===== src/rtl/adder_arbiter.sv =====
// Round-robin sequencer sharing one external combinational adder among NREQ requesters.
// Operands are registered toward the adder at grant; the sum is captured one cycle later.
module adder_arbiter #(
  parameter int WIDTH = 16,
  parameter int NREQ  = 3
) (
  input  logic                    clk,
  input  logic                    rst_n,
  input  logic [NREQ-1:0]         req,
  input  logic [NREQ*WIDTH-1:0]   op_a,
  input  logic [NREQ*WIDTH-1:0]   op_b,
  output logic [NREQ-1:0]         gnt,
  output logic [NREQ-1:0]         done,
  output logic [WIDTH-1:0]        result,
  output logic                    busy,
  output logic [WIDTH-1:0]        adder_a,
  output logic [WIDTH-1:0]        adder_b,
  input  logic [WIDTH-1:0]        adder_sum
);

  localparam int PW = $clog2(NREQ);

  typedef enum logic [1:0] {IDLE, ISSUE, RESP} state_t;

  state_t            state_q, state_d;
  logic [PW-1:0]     ptr_q, ptr_d;
  logic [NREQ-1:0]   gnt_q, gnt_d;
  logic [NREQ-1:0]   done_q, done_d;
  logic [WIDTH-1:0]  result_q, result_d;
  logic [WIDTH-1:0]  a_q, a_d;
  logic [WIDTH-1:0]  b_q, b_d;

  logic [WIDTH-1:0]  a_arr [NREQ];
  logic [WIDTH-1:0]  b_arr [NREQ];

  logic [NREQ-1:0]   cand;
  logic              win_valid;
  logic [PW-1:0]     win_idx;
  logic [NREQ-1:0]   win_oh;

  genvar gi;
  generate
    for (gi = 0; gi < NREQ; gi++) begin : g_unpack
      assign a_arr[gi] = op_a[gi*WIDTH +: WIDTH];
      assign b_arr[gi] = op_b[gi*WIDTH +: WIDTH];
    end
  endgenerate

  // The requester just finishing still holds req in RESP, so mask it out.
  always_comb begin
    cand      = (state_q == RESP) ? (req & ~gnt_q) : req;
    win_valid = 1'b0;
    win_idx   = '0;
    win_oh    = '0;
    for (int k = 0; k < NREQ; k++) begin
      int idx;
      idx = (int'(ptr_q) + k) % NREQ;
      if (!win_valid && cand[PW'(idx)]) begin
        win_valid   = 1'b1;
        win_idx     = PW'(idx);
        win_oh[PW'(idx)] = 1'b1;
      end
    end
  end

  always_comb begin
    state_d  = state_q;
    ptr_d    = ptr_q;
    gnt_d    = gnt_q;
    done_d   = '0;
    result_d = result_q;
    a_d      = a_q;
    b_d      = b_q;
    unique case (state_q)
      IDLE, RESP: begin
        if (win_valid) begin
          a_d     = a_arr[win_idx];
          b_d     = b_arr[win_idx];
          gnt_d   = win_oh;
          ptr_d   = (win_idx == PW'(NREQ-1)) ? '0 : win_idx + 1'b1;
          state_d = ISSUE;
        end else begin
          gnt_d   = '0;
          state_d = IDLE;
        end
      end
      ISSUE: begin
        result_d = adder_sum;
        done_d   = gnt_q;
        state_d  = RESP;
      end
      default: state_d = IDLE;
    endcase
  end

  always_ff @(posedge clk or negedge rst_n) begin
    if (!rst_n) begin
      state_q  <= IDLE;
      ptr_q    <= '0;
      gnt_q    <= '0;
      done_q   <= '0;
      result_q <= '0;
      a_q      <= '0;
      b_q      <= '0;
    end else begin
      state_q  <= state_d;
      ptr_q    <= ptr_d;
      gnt_q    <= gnt_d;
      done_q   <= done_d;
      result_q <= result_d;
      a_q      <= a_d;
      b_q      <= b_d;
    end
  end

  assign gnt     = gnt_q;
  assign done    = done_q;
  assign result  = result_q;
  assign adder_a = a_q;
  assign adder_b = b_q;
  assign busy    = (state_q != IDLE);

endmodule


===== config.mk =====
export PLATFORM = ihp-sg13g2
export DESIGN_NAME = adder_arbiter
export DESIGN_NICKNAME = d
export VERILOG_FILES = /design/src/rtl/adder_arbiter.sv
export SDC_FILE = /design/constraint.sdc
export NUM_CORES = 1
export LEC_CHECK = 0
export BUFFER_PORTS_ARGS = -buffer_cell sg13g2_buf_2
export CAP_MARGIN = 20
export CORE_MARGIN = 22
export CORE_UTILIZATION = 43
export DETAILED_ROUTE_END_ITERATION = 12
export GPL_TIMING_DRIVEN = 0
export PLACE_DENSITY = 0.81
export SYNTH_ARGS = -nofsm -noshare
export SYNTH_HDL_FRONTEND = slang
export SYNTH_SLANG_ARGS = --single-unit

===== constraint.sdc =====
create_clock -name clk -period 1 [get_ports clk]
set_input_delay 0.05 -clock clk [delete_from_list [all_inputs] [get_ports clk]]
set_output_delay 0.05 -clock clk [all_outputs]
set_load 0.05 [all_outputs]

==> results of run 1 <==
==> cells by family after synthesis <==
| kind of cell | after synthesis |
|---|---|
| AOI/OAI and AO/OA | 107 |
| and+or+nand+nor | 120 |
| other | 1 |
| DFF | 56 |
| muxes | 17 |
| buffers and inverters | 38 |
==> synth_stat cells <==
master     n  area [µm²]
a21o_1     2        25.4
a21oi_1    4        36.3
a221oi_1   1        14.5
a22oi_1    1        10.8
and2_1    35         318
and4_1     1        14.5
buf_1     13        94.3
buf_2     10        90.7
buf_4      3        43.5
buf_8      6         142
dfrbpq_1  56        2740
inv_1      6        32.7
mux2_1    17         308
nand2_1   35         254
nand2b_1   3        27.2
nand3_1    3        27.2
nand3b_1  34         432
nand4_1    3        32.7
nor2_1     1        7.26
nor2b_1    3        27.2
nor3_1     1        9.07
o21ai_1   99         898
or2_1      1        9.07
tielo      1        7.26
==> path summary, 6_finish.rpt <==
kind / start / endpoint / slack, ns / cells past startpoint
min in group asynchronous: rst_n / state_q[1] / 0.12 / 2
worst min register to register: adder_b[15] / adder_b[15] / 0.29 / 2
worst max-delay path: state_q[0] / adder_a[5] / -0.28 / 9
worst max register to register: state_q[0] / adder_a[5] / -0.28 / 9
max in group asynchronous: rst_n / result[12] / 0.30 / 4
worst min-delay path: op_a[14] / adder_a[14] / 0.03 / 3
==> final cells by class <==
type	count	area [µm²]	share of cell area
flip-flops and latches	56	2750	0.320
clock buffers	15	174	0.0203
tie cells	2	14.5	0.00169
repair buffers	242	2730	0.317
multi-input cells	244	2480	0.288
plain buffers	29	412	0.0479
inverters	6	39.9	0.00464
==> power groups by stage <==
| stage | Clock [W] | Combinational (W) | Sequential, W |
|---|---|---|---|
| 3_3_place_gp | 0 | 0.00483 | 0.00488 |
| 6_report | 0.000893 | 0.00584 | 0.00490 |
| 5_1_grt | 0.000994 | 0.00619 | 0.00498 |
| 3_5_place_dp | 0 | 0.00507 | 0.00492 |
| 4_1_cts | 0.000918 | 0.00565 | 0.00489 |
| 2_1_floorplan | 0 | 0.00176 | 0.00652 |
==> per-layer routing <==
| metal | vias to the layer above | part of all wire | track usage | wire length (µm) |
|---|---|---|---|---|
| Metal1 | 1723 | - | - | - |
| Metal2 | 1517 | 0.53 | 0.226 | 9090 |
| Metal3 | 67 | 0.45 | 0.142 | 7650 |
| Metal4 | 0 | 0.017 | 0 | 292 |
| Metal5 | - | 0 | 0 | 0 |
==> repair_timing <==
action                                  in CTS  in global routing
hold buffers                                 8                  8
resized for setup                           70                 30
setup buffers                               16                  6
pin swaps                                    9                 10
hold endpoints to repair                     8                  8
endpoints found under the setup margin      54                 55
==> stage by stage <==
step / hold WS (ns) / setup WS [ns] / TNS (ns) / area [µm²] / utilization
floorplan: 0.147 / -0.162 / -5.28 / 5620 / -
global placement: 0.239 / -0.305 / -11.27 / 7160 / 0.555
detailed placement: 0.239 / -0.737 / -28.92 / 7410 / 0.574
CTS: 0.000620 / -0.354 / -13.02 / 8290 / 0.643
global route: 0.0216 / -0.377 / -13.84 / 8600 / 0.667
finish: 0.0261 / -0.278 / -9.92 / 8600 / 0.667
==> cell usage in the layout (no fill, tap or decap), types with 2 or more instances in the layout <==
| cell | count |
|---|---|
| a21o_1 | 2 |
| a21oi_1 | 4 |
| and2_1 | 34 |
| buf_1 | 38 |
| buf_16 | 8 |
| buf_2 | 187 |
| buf_4 | 17 |
| buf_8 | 20 |
| dfrbpq_1 | 51 |
| dfrbpq_2 | 5 |
| dlygate4sd3_1 | 16 |
| inv_1 | 4 |
| mux2_1 | 17 |
| nand2_1 | 28 |
| nand2_2 | 7 |
| nand2b_1 | 3 |
| nand3_1 | 3 |
| nand3b_1 | 34 |
| nand4_1 | 3 |
| nor2b_1 | 3 |
| o21ai_1 | 99 |
| tielo | 2 |
==> sequential cells by signal, indices dropped and copies added, names as in the netlist <==
name	count
ptr_q	2
gnt	2
done	2
state_q	2
adder_a	16
adder_b	16
result	16
==> critical path, cell delays in order, from the launching register on <==
cell and delay [ns]:
dfrbpq_2 0.21, nand3b_1 0.12, buf_2 0.12, a221oi_1 0.15, buf_4 0.16, buf_8 0.09
buf_16 0.07, nand3b_1 0.08, o21ai_1 0.07, o21ai_1 0.09
==> results.tsv, run 1 <==
stage	metric	value	unit
routing	drt_wl_total	17000	µm
pwr	cellLeakagePower	339	nW
yosys	netlist_instances	339	
yosys	netlist_area	5600	µm²
yosys	synth-simple-area-share	0.207	
grt	antenna_found_initial	0	
clock_tree	path_clk_slew	0.05	ns
placement	gp_congestion	0.581	
die	dieArea	25000	µm²
sta	finalWorstSetupSlack	-0.278	ns
sta	fmax	782	MHz
yosys	avgSynthCellArea	16.5	µm²
pwr	switchingPower	0.00434	W
job	drv_cap	0	
placement	place_inst	544	
routing	drt_first_pass_iters	4	
routing	drc_errors	0	
pwr	peakVddDrop	11.6	mV
die	nWellTaps	0	
placement	io_buffer_count	169	
routing	vias	3307	
sta	min_period_over_period	1.28	
clock_tree	htree_levels	3	
die	die_h	158	µm
yosys	ys_types	24	
outcome	status	finished, violations left	
sta	layout_min_cycle_time	1.28	ns
die	core-area	12900	µm²
grt	grt.overflow.total	0	
grt	grt_pass1_wl	24400	µm
die	num_rows	30	
sta	rsz0062_at_grt	true	
layout	area_delta_synth_final	53.4	%
pwr	seq_power_share	0.421	
critical_path	crit_type	reg2reg	
yosys	ys_ff_latch	56	
clock_tree	insertion_delay	0.24	ns
clock_tree	cts_made_buffers	9	
die	chipWidth	158	µm
critical_path	worstPathRequired	1.12	ns
grt	first_global_vias	3364	
layout	diodes	0	
die	num_io_pins	172	
pwr	p_per_area	1350	nW/µm²
layout	nFillCells	674	
sta	relSlewSlack	0.889	
outcome	violations	negative setup slack	
clock_tree	root_buffer	buf_4	
critical_path	endpoint_kind	flop	
yosys	synth-compound-area-share	0.176	
sta	final.setup_skew	0.00933	ns
yosys	yosysWarningCount	1	
pwr	switching_share	0.373	
routing	ant_nets	0	
sta	setup_viol	52	
pwr	power_frac_comb	0.502	
routing	viasPerCell	5.57	
yosys	synth_comb_area_leader	simple AND/OR/NAND/NOR gates	
yosys	ys_seq_area_frac	0.489	
layout	instances_no_fill	594	
pwr	clockPowerShare	0.077	
layout	nets	707	
min_path	hp-class	in2reg	
sta	final_hold_viol_count	0	
pwr	power.total	0.0116	W
sta	drv_fanout	0	
routing	first_iter_violations	144	
clock_tree	cts_sinks	56	
yosys	synth_xor_area_frac	0	
die	initial_utilization	0.434	
grt	grt_usage	0.0895	
sta	slew_viol_final	0	
clock_tree	cts_tree	built	
grt	grt_max_degree	9	
yosys	muxShareOfSynthArea	0.0550	
routing	wl_per_cell	28.7	µm
critical_path	startpoint_type	flop	
sta	tightest_slew	0.279	ns
pwr	p_int	0.00729	W
clock_tree	clockBufferDepth	2	
placement	hpwlAfterDp	13700	µm
critical_path	path_max_fanout	8	
critical_path	worstPathArrival	1.39	ns
layout	drive_above_1_share	0.416	
No activity file was read; power rests on OpenSTA's default activity.
==> run 2, diff against run 1 <==
- SKIP_LAST_GASP: unset -> 1
==> results.tsv, run 2 (synthesis results as in run 1) <==
stage	metric	value	unit	change
pwr	cellLeakagePower	339	nW	about the same
grt	antenna_found_initial	0		unchanged
placement	io_buffer_count	169		unchanged
sta	timing.hold.ws	0.0264	ns	+0.000313 ns
layout	nets	707		unchanged
die	die_h	158	µm	unchanged
layout	diodes	0		unchanged
critical_path	worstPathRequired	1.12	ns	about the same
die	nWellTaps	0		unchanged
layout	area_delta_synth_final	53.4	%	about the same
grt	first_global_vias	3364		unchanged
layout	multi_input_area	2480	µm²	unchanged
pwr	peakVddDrop	11.6	mV	about the same
grt	grt.overflow.total	0		unchanged
sta	tightest_slew	0.279	ns	-0.0000257 ns
die	dieArea	25000	µm²	unchanged
layout	mostFrequentLayoutCells	buf_2 (186), o21ai_1 (99), dfrbpq_1 (51), buf_1 (39)		
routing	dr_wl_metal4	301	µm	+3.1%
sta	slew_viol_final	0		unchanged
critical_path	endpoint_kind	flop		
layout	layout.area.seq	2750	µm²	unchanged
pwr	p_per_area	1350	nW/µm²	about the same
clock_tree	path_clk_slew	0.05	ns	about the same
routing	wl_metal3	7650	µm	about the same
die	core-area	12900	µm²	unchanged
sta	drv_fanout	0		unchanged
sta	final_hold_viol_count	0		unchanged
die	num_io_pins	172		unchanged
min_path	hp-class	in2reg		
layout	nFillCells	674		unchanged
routing	drt_wl_total	17000	µm	about the same
clock_tree	cts_sinks	56		unchanged
sta	finalWorstSetupSlack	-0.276	ns	+0.00235 ns
clock_tree	htree_levels	3		unchanged
routing	vias	3311		+0.12%
routing	first_iter_violations	142		-1.4%
critical_path	crit_type	reg2reg		
placement	hpwlAfterDp	13700	µm	unchanged
die	chipWidth	158	µm	unchanged
outcome	violations	negative setup slack		
sta	final.setup_skew	0.00933	ns	-0.0000000400 ns
routing	viasPerCell	5.57		+0.12%
die	num_rows	30		unchanged
clock_tree	insertion_delay	0.24	ns	about the same
clock_tree	clockBufferDepth	2		unchanged
outcome	status	finished, violations left		
critical_path	startpoint_type	flop		
grt	grt_max_degree	9		unchanged
sta	rsz0062_at_grt	true		
layout	drive_above_1_share	0.414		-0.00168
clock_tree	root_buffer	buf_4		
layout	fin_area	8600	µm²	about the same
routing	wl_per_cell	28.7	µm	about the same
grt	grt_pass1_wl	24400	µm	unchanged
sta	relSlewSlack	0.889		about the same
grt	grt_usage	0.0895		unchanged
layout	final_common_cell	buf_2		
sta	fmax	784	MHz	+0.18%
job	drv_cap	0		unchanged
critical_path	path_max_fanout	8		unchanged
clock_tree	cts_made_buffers	9		unchanged
routing	wl_metal2	9080	µm	-0.12%
placement	gp_congestion	0.581		unchanged
critical_path	worstPathArrival	1.39	ns	about the same
routing	drt_first_pass_iters	4		unchanged
clock_tree	cts_tree	built		
die	initial_utilization	0.434		unchanged
sta	setup_viol	52		unchanged
sta	layout_min_cycle_time	1.28	ns	-0.00235 ns
routing	ant_nets	0		unchanged
sta	min_period_over_period	1.28		-0.00235
placement	place_area	7410	µm²	unchanged
routing	drc_errors	0		unchanged
==> run 2: report_power, final <==
group          switching (W)  total [W]  internal [W]
clock network       0.000492   0.000893      0.000400
registers           0.000395    0.00490       0.00451
logic                0.00345    0.00584       0.00239
total                0.00434     0.0116       0.00729
==> run 2: final timing paths <==
path | from | end | slack, ns | depth (start not counted)
setup / recovery | state_q[0] | adder_a[5] | -0.28 | 9
hold / removal | op_a[14] | adder_a[14] | 0.03 | 3
setup reg to reg | state_q[0] | adder_a[5] | -0.28 | 9
hold reg to reg | adder_b[15] | adder_b[15] | 0.29 | 2
max in group asynchronous | rst_n | result[12] | 0.30 | 4
min in group asynchronous | rst_n | state_q[1] | 0.12 | 2
==> run 2: cell type report <==
cell class / count / share of cell area
tie cells: 2 / 0.00169
flip-flops and latches: 56 / 0.320
repair buffers: 242 / 0.317
multi-input cells: 244 / 0.288
clock buffers: 15 / 0.0203
plain buffers: 29 / 0.0479
inverters: 6 / 0.00464
==> run 2: metrics by stage <==
stage	total power [W]	util	worst slack [ns]	instances	TNS, ns
after floorplan	0.00827	-	-0.162	340	-5.28
after global placement	0.00971	0.555	-0.305	509	-11.27
after detailed placement	0.00999	0.574	-0.737	544	-28.92
after CTS	0.0115	0.643	-0.354	582	-13.02
after global routing	0.0122	0.667	-0.377	594	-13.84
final	0.0116	0.667	-0.276	594	-9.94
==> run 2: repair_timing <==
| action | 4_1_cts | 5_1_grt |
|---|---|---|
| endpoints found under the setup margin | 54 | 55 |
| setup buffers | 16 | 6 |
| hold buffers | 8 | 8 |
| hold endpoints to repair | 8 | 8 |
| pin swaps | 9 | 10 |
| gates resized for setup | 69 | 30 |
==> run 2: routing by layer <==
layer | up-vias | part of all wire | GRT usage
Metal5 | - | 0 | 0
Metal2 | 1521 | 0.53 | 0.226
Metal1 | 1723 | - | -
Metal4 | 0 | 0.018 | 0
Metal3 | 67 | 0.45 | 0.142
==> run 2: critical path: stages (launching register included) <==
cell and delay [ns]:
dfrbpq_2 0.21, nand3b_1 0.12, buf_2 0.12, a221oi_1 0.15
buf_4 0.16, buf_8 0.09, buf_16 0.07, nand3b_1 0.08
o21ai_1 0.07, o21ai_1 0.09
==> run 3, diff against run 2 <==
- TNS_END_PERCENT: unset -> 30
==> results.tsv, run 3 (synthesis results as in run 1) <==
stage	metric	value	unit	change
outcome	status	finished, violations left		
outcome	violations	negative setup slack		
layout	drive_above_1_share	0.395		-0.0189
clock_tree	cts_made_buffers	9		unchanged
sta	tightest_slew	0.258	ns	-0.0218 ns
pwr	power.total	0.0113	W	-2.6%
sta	min_period_over_period	1.35		+0.0774
layout	post-route-util	0.645		-0.0211
die	num_rows	30		unchanged
routing	drt_first_pass_iters	4		unchanged
critical_path	path_max_fanout	8		unchanged
die	nWellTaps	0		unchanged
pwr	cellLeakagePower	349	nW	+3.2%
clock_tree	htree_levels	3		unchanged
critical_path	critPathTopFamily	buffers and inverters		
placement	io_buffer_count	169		unchanged
grt	grt_max_degree	9		unchanged
sta	rsz0062_at_grt	true		
clock_tree	path_clk_slew	0.05	ns	about the same
sta	drv_fanout	0		unchanged
placement	hpwlAfterDp	13800	µm	+0.67%
placement	gp_congestion	0.577		-0.62%
clock_tree	cts_sinks	56		unchanged
pwr	p_per_area	1360	nW/µm²	+0.59%
layout	fin_area	8330	µm²	-3.2%
critical_path	slowest_delay	0.23	ns	+0.02 ns
layout	final_common_cell	buf_2		
layout	multi_input_area	2460	µm²	-0.73%
critical_path	crit_type	reg2reg		
routing	drt_wl_total	17200	µm	+0.85%
routing	drc_errors	0		unchanged
critical_path	worstPathArrival	1.47	ns	+0.08 ns
grt	first_global_vias	3433		+2.1%
routing	wl_per_cell	29.3	µm	+2.0%
die	core-area	12900	µm²	unchanged
routing	wl_metal2	9620	µm	+5.9%
die	num_io_pins	172		unchanged
clock_tree	insertion_delay	0.24	ns	about the same
min_path	hp-class	in2reg		
sta	final.setup_skew	0.00751	ns	-0.00182 ns
die	chipWidth	158	µm	unchanged
critical_path	startpoint_type	flop		
critical_path	crit_slowest_cell	dfrbpq_2		
sta	fmax	739	MHz	-5.7%
pwr	peakVddDrop	12.6	mV	+8.0%
routing	viasPerCell	5.66		+1.5%
die	initial_utilization	0.434		unchanged
routing	wl_metal3	7220	µm	-5.6%
critical_path	worstPathRequired	1.12	ns	about the same
sta	final_hold_viol_count	0		unchanged
die	die_h	158	µm	unchanged
die	dieArea	25000	µm²	unchanged
sta	relSlewSlack	0.897		+0.00871
layout	nFillCells	693		+2.8%
grt	antenna_found_initial	0		unchanged
sta	setup_viol	54		+3.8%
clock_tree	cts_tree	built		
job	drv_cap	0		unchanged
critical_path	crit_chain	nand3b_1 > buf_2 > a221oi_1 > buf_4 > buf_8 > buf_2 > nand3b_1 > o21ai_1 > o21ai_1		
layout	nets	700		-0.99%
layout	diodes	0		unchanged
sta	slew_viol_final	0		unchanged
clock_tree	root_buffer	buf_4		
layout	mostFrequentLayoutCells	buf_2 (188), o21ai_1 (99), dfrbpq_1 (51), buf_1 (40)		
sta	finalWorstSetupSlack	-0.353	ns	-0.0774 ns
critical_path	crit_buf_inv	4		unchanged
grt	grt_pass1_wl	24700	µm	+1.3%
critical_path	endpoint_kind	flop		
placement	place_area	7410	µm²	unchanged
clock_tree	clockBufferDepth	2		unchanged
routing	dr_wl_metal4	336	µm	+12%
routing	vias	3321		+0.30%
grt	grt.overflow.total	0		unchanged
routing	ant_nets	0		unchanged
layout	layout.area.seq	2750	µm²	unchanged
grt	grt_usage	0.0908		+0.00127
routing	first_iter_violations	141		-0.70%
layout	area_delta_synth_final	48.6	%	
sta	layout_min_cycle_time	1.35	ns	+0.0774 ns
run 3: changes by cell type in the layout (fill, tap and decap cells not counted):
cell,change
buf_16,-2
nand2_2,-5
inv_1,+2
inv_2,-1
buf_1,+1
buf_8,-7
buf_2,+2
dlygate4sd3_1,-1
nand2_1,+5
inv_4,-1
run 3: repair_timing:
action,4_1_cts,5_1_grt
setup buffers,9,5
hold endpoints to repair,10,5
hold buffers,10,5
pin swaps,8,8
gates resized for setup,58,10
setup endpoints to repair,56,55
run 3: through the flow:
| stage | setup TNS [ns] | hold slack (ns) | setup slack [ns] | std cells |
|---|---|---|---|---|
| after floorplan | -5.97 | 0.147 | -0.162 | 340 |
| after global placement | -12.50 | 0.240 | -0.303 | 509 |
| after detailed placement | -28.70 | 0.241 | -0.704 | 545 |
| after CTS | -13.02 | 0.000268 | -0.329 | 578 |
| after global routing | -17.49 | 0.00681 | -0.435 | 587 |
| final | -13.41 | 0.0119 | -0.353 | 587 |
run 3: path summary, 6_finish.rpt:
kind	cells after the start	endpoint	from	slack [ns]
setup / recovery	9	adder_b[4]	state_q[0]	-0.35
hold / removal	3	adder_a[14]	op_a[14]	0.01
setup reg to reg	9	adder_b[4]	state_q[0]	-0.35
hold reg to reg	2	adder_a[14]	adder_a[14]	0.29
max in group asynchronous	4	result[15]	rst_n	0.30
min in group asynchronous	3	adder_b[8]	rst_n	0.30
run 3: metal layers:
layer | vias up | global-route usage | part of all wire
Metal1 | 1714 | - | -
Metal2 | 1522 | 0.243 | 0.56
Metal3 | 85 | 0.134 | 0.42
Metal4 | 0 | 0 | 0.020
Metal5 | - | 0 | 0
run 3: worst min-delay path: cells and delay by family:
| family | cells | cell delay [ns] |
|---|---|---|
| AOI/OAI and AO/OA | 2 | 0.12 |
| buffers and inverters | 1 | 0.06 |
run 3: where the power goes:
group,internal [W],switching (W)
sequential,0.00451,0.000398
clock,0.000400,0.000500
combinational,0.00215,0.00337
total,0.00706,0.00427
run 3: final cells by class:
type / instances / share of cell area
buffer: 30 / 0.0469
clock buffer: 15 / 0.0209
inverter: 6 / 0.00392
multi-input combinational: 244 / 0.295
sequential: 56 / 0.331
tie: 2 / 0.00174
timing repair buffer: 234 / 0.301
